==> src/rtl/demux_1to8.sv <==
// rtl/demux_1to8.sv - registered 1-to-8 demultiplexer with parameterised lane width
//
// Purpose:
//   Steers the data input a onto the output lane chosen by s and drives the
//   other seven lanes to zero. The result is registered, so f changes only on
//   the rising edge of clk. There is no combinational path from a or s to f.
//
// Ports:
//   clk    in   1     single clock, rising edge
//   rst_n  in   1     synchronous active-low reset; clears every lane
//   a      in   DW    data to steer
//   s      in   3     lane select, 0..7
//   f      out  8*DW  output lanes; lane k is f[k*DW +: DW]

module demux_1to8 #(
  parameter int unsigned DW = 1
) (
  input  logic            clk,
  input  logic            rst_n,
  input  logic [DW-1:0]   a,
  input  logic [2:0]      s,
  output logic [8*DW-1:0] f
);

  logic [8*DW-1:0] f_d;
  logic [8*DW-1:0] f_q;

  // Each lane compares its own index against s. This avoids a variable
  // part-select and gives one small decode per lane.
  always_comb begin
    f_d = '0;
    for (int k = 0; k < 8; k++) begin
      if (s == 3'(k)) begin
        f_d[k*DW +: DW] = a;
      end
    end
  end

  always_ff @(posedge clk) begin
    if (!rst_n) begin
      f_q <= '0;
    end else begin
      f_q <= f_d;
    end
  end

  assign f = f_q;

endmodule

==> config.mk <==
export PLATFORM = ihp-sg13g2
export DESIGN_NAME = demux_1to8
export DESIGN_NICKNAME = d
export VERILOG_FILES = /design/src/rtl/demux_1to8.sv
export SDC_FILE = /design/constraint.sdc
export NUM_CORES = 1
export LEC_CHECK = 0
export ABC_AREA = 1
export BUFFER_PORTS_ARGS = -buffer_cell sg13g2_buf_2
export CAP_MARGIN = 20
export CORE_AREA = 20 20 83 86
export CTS_BUF_LIST = sg13g2_buf_2 sg13g2_buf_4 sg13g2_buf_8
export DETAILED_ROUTE_END_ITERATION = 10
export DIE_AREA = 0 0 103 106
export PLACE_DENSITY = 0.41
export SLEW_MARGIN = 20
export SYNTH_ARGS = -nofsm -noshare
export SYNTH_HDL_FRONTEND = slang
export SYNTH_SLANG_ARGS = --single-unit
==> constraint.sdc <==
create_clock -name clk -period 0.8 [get_ports clk]
set_input_delay 0.16 -clock clk [delete_from_list [all_inputs] [get_ports clk]]
set_output_delay 0.16 -clock clk [all_outputs]
set_load 0.005 [all_outputs]
==> key figures, run 1 <==
Worst hold path
  – HP Start: rst_n
  – Hold WC Path Type: in -> reg
  – Hold-critical path depth: 3
  – Hold endpoint: f[4]

Critical path
  – CP peak stage delay: 0.18 ns
  – WP data required: 0.64 ns
  – Crit-path slowest cell: dfrbpq_1
  – CP top delay family: flip-flops
  – Worst Path Arrival: 0.40 ns
  – Crit Path Category: reg -> out
  – CP Cell Sequence: buf_2
  – WP buf/inv: 1
  – Crit path max fanout: 1
  – CP Capture Type: primary output
  – Setup crit start kind: flip-flop

CTS
  – Post-cts resize count: 0
  – H-tree depth: 1
  – Cts hold-fix bufs: 0
  – CTS tree: built
  – TritonCTS buffer count: 3
  – Clock tree buffer depth: 2
  – Post-CTS setup buffer count: 0
  – Sinks on Clock Net: 8
  – Clock Tree Root: buf_2
  – Reg clk slew, reported paths: 0.05 ns

Final layout
  – Most frequent cells in the layout: buf_2, nor2_1, dfrbpq_1, tiehi, nand2_1
  – ANT cells: 0
  – Fillers: 278
  – Share of layout cells above drive strength 1: 34.0%
  – Largest register FFs: 8
  – Final net count: 58
  – Commonest non-fill, non-tap cell in the layout: buf_2
  – Area growth, synth to finish: 36.2%
  – Final Non-Filler Cells: 50

STA
  – Max-fanout violation count: 0
  – Tcrit/Tclk final: 70.0%
  – Max Transition Viols Final: 0
  – RSZ-0062 raised after global routing: false
  – Slew HR: 95.3%
  – FMAX: 1790 MHz
  – Final hold vios: 0
  – Least-Margin Pin Slew: 0.118 ns
  – Setup TNS: 0 ns
  – Min cycle time layout: 0.560 ns
  – Min Hold Slack: 0.179 ns
  – Final setup vio count: 0

Floorplanning
  – Die area: 10900 sq um
  – Core Rows: 16
  – Chip Height: 106 microns
  – # IOs: 14
  – Tap Count: 0
  – Die width: 103 microns
  – Core Region: 3770 sq um
  – Initial Utilization: 14.3%

Outcome
  – Status: finished, final reports clean

Power and ir drop
  – Final Power: 730 uW
  – Pwr Density: 992 nW/um^2
  – Leakage: 0.190 uW
  – Max VDD drop: 3210 uV

GRT
  – GRT overflow: 0
  – Total track usage: 1.34%
  – Largest net degree at the start of global routing: 5
  – First-pass GRT wire length: 1400 microns
  – Vias in the first global route: 238
  – Initial antenna violation count: 0

Placed design
  – Dpl hpwl: 843 microns
  – Port buffer count: 13
  – GPL Wtd Cong: 0.477
  – Placed cells: 47

Yosys
  – Synth area leaders: dfrbpq_1, nor2_1, nand2_1, nand2b_1, nand3_1
  – Seq/Total Area, Yosys: 72.5%
  – Yosys warns: 1
  – Flop and latch count out of synthesis: 8
  – Share of the synthesized area in the top cell type: 72.5%
  – Post-Syn Instances: 27
  – Avg Inst Size Synth: 20.0 sq um
  – Cell taking the most area after synthesis: dfrbpq_1
  – Synth Cell Area: 541 sq um
  – Netlist cell types: 7

Drt
  – Starting DRT DRC Count: 7
  – Routed WL: 939 microns
  – Vias/cell: 4.14
  – Wire per inst: 18.8 microns
  – Vias: 207
  – Drc violations: 0
  – Routed Antenna Nets: 0
  – DR pass1 iterations: 3

Run
  – Maxcap violations: 0
[worst max path at each step]
stage                     start  endpoint  slack (ns)  cells after the start
after floorplan            s[2]      f[1]        0.35                      3
after CTS                  f[7]      f[7]        0.23                      1
after global placement     s[2]      f[1]        0.20                      4
final                      f[7]      f[7]        0.24                      1
after global routing       f[6]      f[6]        0.20                      1
after detailed placement   s[2]      f[1]        0.20                      4
[synthesized netlist by cell type (all sizes together)]
master	instances
dfrbpq	8
nand2	4
tiehi	1
nand2b	2
inv	1
nor2	9
nand3	2
[through the flow]
step	worst slack, ns	area [sq um]	utilization [%]
floorplan	0.353	591	-
global placement	0.201	709	18.8
detailed placement	0.202	709	18.8
CTS	0.229	737	19.5
global route	0.203	737	19.5
finish	0.240	737	19.5
[layout make-up]
cell class | count | area [sq um] | area share [%]
inverters | 1 | 10.9 | 1.48
clock buffers | 3 | 27.2 | 3.69
tie cells | 8 | 58.1 | 7.88
multi-input cells | 17 | 131 | 17.7
repair buffers | 13 | 118 | 16.0
flip-flops and latches | 8 | 392 | 53.2
[routing by layer]
| metal | wire [microns] | GRT usage [%] |
|---|---|---|
| Metal2 | 530 | 3.63 |
| Metal3 | 409 | 1.97 |
| Metal4 | 0 | 0 |
| Metal5 | 0 | 0 |
[cells by family after synthesis]
| logic type | count (synthesis) | share of synthesized area [%] |
|---|---|---|
| and+or+nand+nor | 17 | 24.2 |
| DFF | 8 | 72.5 |
| buffers and inverters | 1 | 2.01 |
| other | 1 | 1.34 |
[power breakdown]
part / internal (uW) / switching [uW]
clock: 73.8 / 74.5
combinational: 14.8 / 19.0
sequential: 547 / 0.852
Note: power is estimated with default switching activity, not from simulation.
==> run 2, diff against run 1 <==
--- a/config.mk
+++ b/config.mk
@@ -5,14 +5,14 @@
 export SDC_FILE = /design/constraint.sdc
 export NUM_CORES = 1
 export LEC_CHECK = 0
-export ABC_AREA = 1
+export ABC_AREA = 0
 export BUFFER_PORTS_ARGS = -buffer_cell sg13g2_buf_2
 export CAP_MARGIN = 20
 export CORE_AREA = 20 20 83 86
 export CTS_BUF_LIST = sg13g2_buf_2 sg13g2_buf_4 sg13g2_buf_8
 export DETAILED_ROUTE_END_ITERATION = 10
 export DIE_AREA = 0 0 103 106
-export PLACE_DENSITY = 0.41
+export PLACE_DENSITY = 0.4
 export SLEW_MARGIN = 20
 export SYNTH_ARGS = -nofsm -noshare
 export SYNTH_HDL_FRONTEND = slang
==> run 2 against run 1 <==
Net effect:
- sequential share of layout area grew 1.9 points
- largest cell class unchanged
- first-iteration DRC count shrank 14%
- flip-flop and latch count is the same
- sequential power is essentially flat
==> key figures, run 2 <==
Final layout
  – Commonest non-fill, non-tap cell in the layout: buf_2
  – Area growth, synth to finish: 38.0%
  – Final net count: 53
  – Largest register FFs: 8
  – Fillers: 279
  – ANT cells: 0
  – Share of layout cells above drive strength 1: 37.8%
  – Most frequent cells in the layout: buf_2, dfrbpq_1, tiehi
  – Util after Layout: 18.8%

GRT
  – Metal4 track demand over resource: 0%
  – Vias in the first global route: 240
  – Largest net degree at the start of global routing: 6
  – First-pass GRT wire length: 1420 microns
  – Metal3 Resource Use GR: 2.24%
  – GRT overflow: 0
  – Total track usage: 1.42%
  – GR peak layer: Metal2
  – GR Util Metal2: 3.63%
  – Initial antenna violation count: 0

STA
  – Min Hold Slack: 0.161 ns
  – Final setup vio count: 0
  – Setup TNS: 0 ns
  – RSZ-0062 raised after global routing: false
  – Max Transition Viols Final: 0
  – Min cycle time layout: 0.567 ns
  – FMAX: 1760 MHz
  – Max-fanout violation count: 0
  – Least-Margin Pin Slew: 0.169 ns
  – Final worst slack: 0.233 ns
  – Slew HR: 93.3%
  – Final hold vios: 0
  – Tcrit/Tclk final: 70.8%

Critical path
  – CP Capture Type: primary output
  – WP buf/inv: 1
  – CP Cell Sequence: buf_2
  – Worst Path Arrival: 0.41 ns
  – Setup crit start kind: flip-flop
  – Crit Path Category: reg -> out
  – CP peak stage delay: 0.18 ns
  – Crit-path slowest cell: dfrbpq_1
  – WP data required: 0.64 ns
  – Crit path max fanout: 1
  – CP top delay family: flip-flops

CTS
  – Reg clk slew, reported paths: 0.05 ns
  – Post-CTS setup buffer count: 0
  – Sinks on Clock Net: 8
  – Clock Tree Root: buf_2
  – Cts hold-fix bufs: 0
  – TritonCTS buffer count: 3
  – Clock tree buffer depth: 2
  – CTS tree: built
  – Post-cts resize count: 0
  – H-tree depth: 1

Placed design
  – GPL Wtd Cong: 0.517
  – Pre-CTS setup slack: 0.155 ns
  – Port buffer count: 13
  – Dpl hpwl: 792 microns

Drt
  – Vias/cell: 4.53
  – Wire per inst: 20.9 microns
  – Routed Antenna Nets: 0
  – Routed WL: 942 microns
  – Metal3 WL post-DR: 479 microns
  – Drc violations: 0
  – Metal4 wire length: 16 microns
  – Vias: 204
  – Wl on Metal2: 446 microns
  – Starting DRT DRC Count: 6
  – DR pass1 iterations: 4

Outcome
  – Status: finished, final reports clean

Floorplanning
  – Initial Utilization: 13.7%
  – Tap Count: 0
  – Core Region: 3770 sq um
  – Die width: 103 microns
  – Die area: 10900 sq um
  – Core Rows: 16
  – Chip Height: 106 microns
  – # IOs: 14

Yosys
  – Seq/Total Area, Yosys: 76.1%
  – Most used DFF post-synth: dfrbpq_1
  – Largest family of logic cells by synthesized area: simple AND/OR/NAND/NOR gates
  – Simple-gate share of the synthesized area: 22.5%
  – Flop and latch count out of synthesis: 8
  – Cell taking the most area after synthesis: dfrbpq_1
  – Cell with the most instances after synthesis: dfrbpq_1
  – Netlist cell types: 9
  – Synth area leaders: dfrbpq_1, nor2_1, nand2b_1, nor3_2, nand3b_1
  – Avg Inst Size Synth: 23.4 sq um
  – Share of the synthesized area in the top cell type: 76.1%
  – Synth Cell Area: 515 sq um
  – Most frequent cells after synthesis: dfrbpq_1, nor2_1, nand2b_1
  – Compound-Gate Fraction of Synth Area: 0%
  – Yosys warns: 1
  – Xor/xnor share of the synthesized area: 0%
  – Post-Syn Instances: 22
  – Mux contribution to synthesized area: 0%

Worst hold path
  – Hold WC Path Type: in -> reg

Power and ir drop
  – Pwr Density: 1030 nW/um^2
  – Leakage: 0.192 uW
  – Max VDD drop: 2430 uV

Run
  – Maxcap violations: 0
==> run 2: worst paths after layout <==
kind / cells past startpoint / endpoint / from
worst max-delay path: 1 / f[7] / f[7]
worst min-delay path: 2 / f[0] / s[1]
==> run 2: kinds of logic (layout without fill, tap and decap cells) <==
logic type             after synthesis  in the layout
buffers and inverters                0             16
DFF                                  8              8
other                                1              8
and+or+nand+nor                     13             13
==> run 2: area by class of cell <==
type	count	area [sq um]	share of cell area (%)
clock buffer	3	27.2	3.83
multi-input combinational	13	116	16.3
sequential	8	392	55.1
tie	8	58.1	8.16
timing repair buffer	13	118	16.6
==> run 2: power breakdown <==
group          internal [uW]  switching [uW]
Sequential               547           0.825
Combinational           13.9            17.1
Clock                   74.0            81.0
Total                    635            98.9
==> run 2: routing by layer <==
layer	up-vias	share of wire [%]
Metal4	0	1.7
Metal5	-	0
Metal2	87	47
Metal3	2	51
Metal1	115	-
==> run 2: stage by stage <==
stage	power, uW	cells	area, sq um
finish	734	45	711
global placement	586	42	684
detailed placement	586	42	684
CTS	743	45	711
global route	764	45	711
floorplan	568	29	566
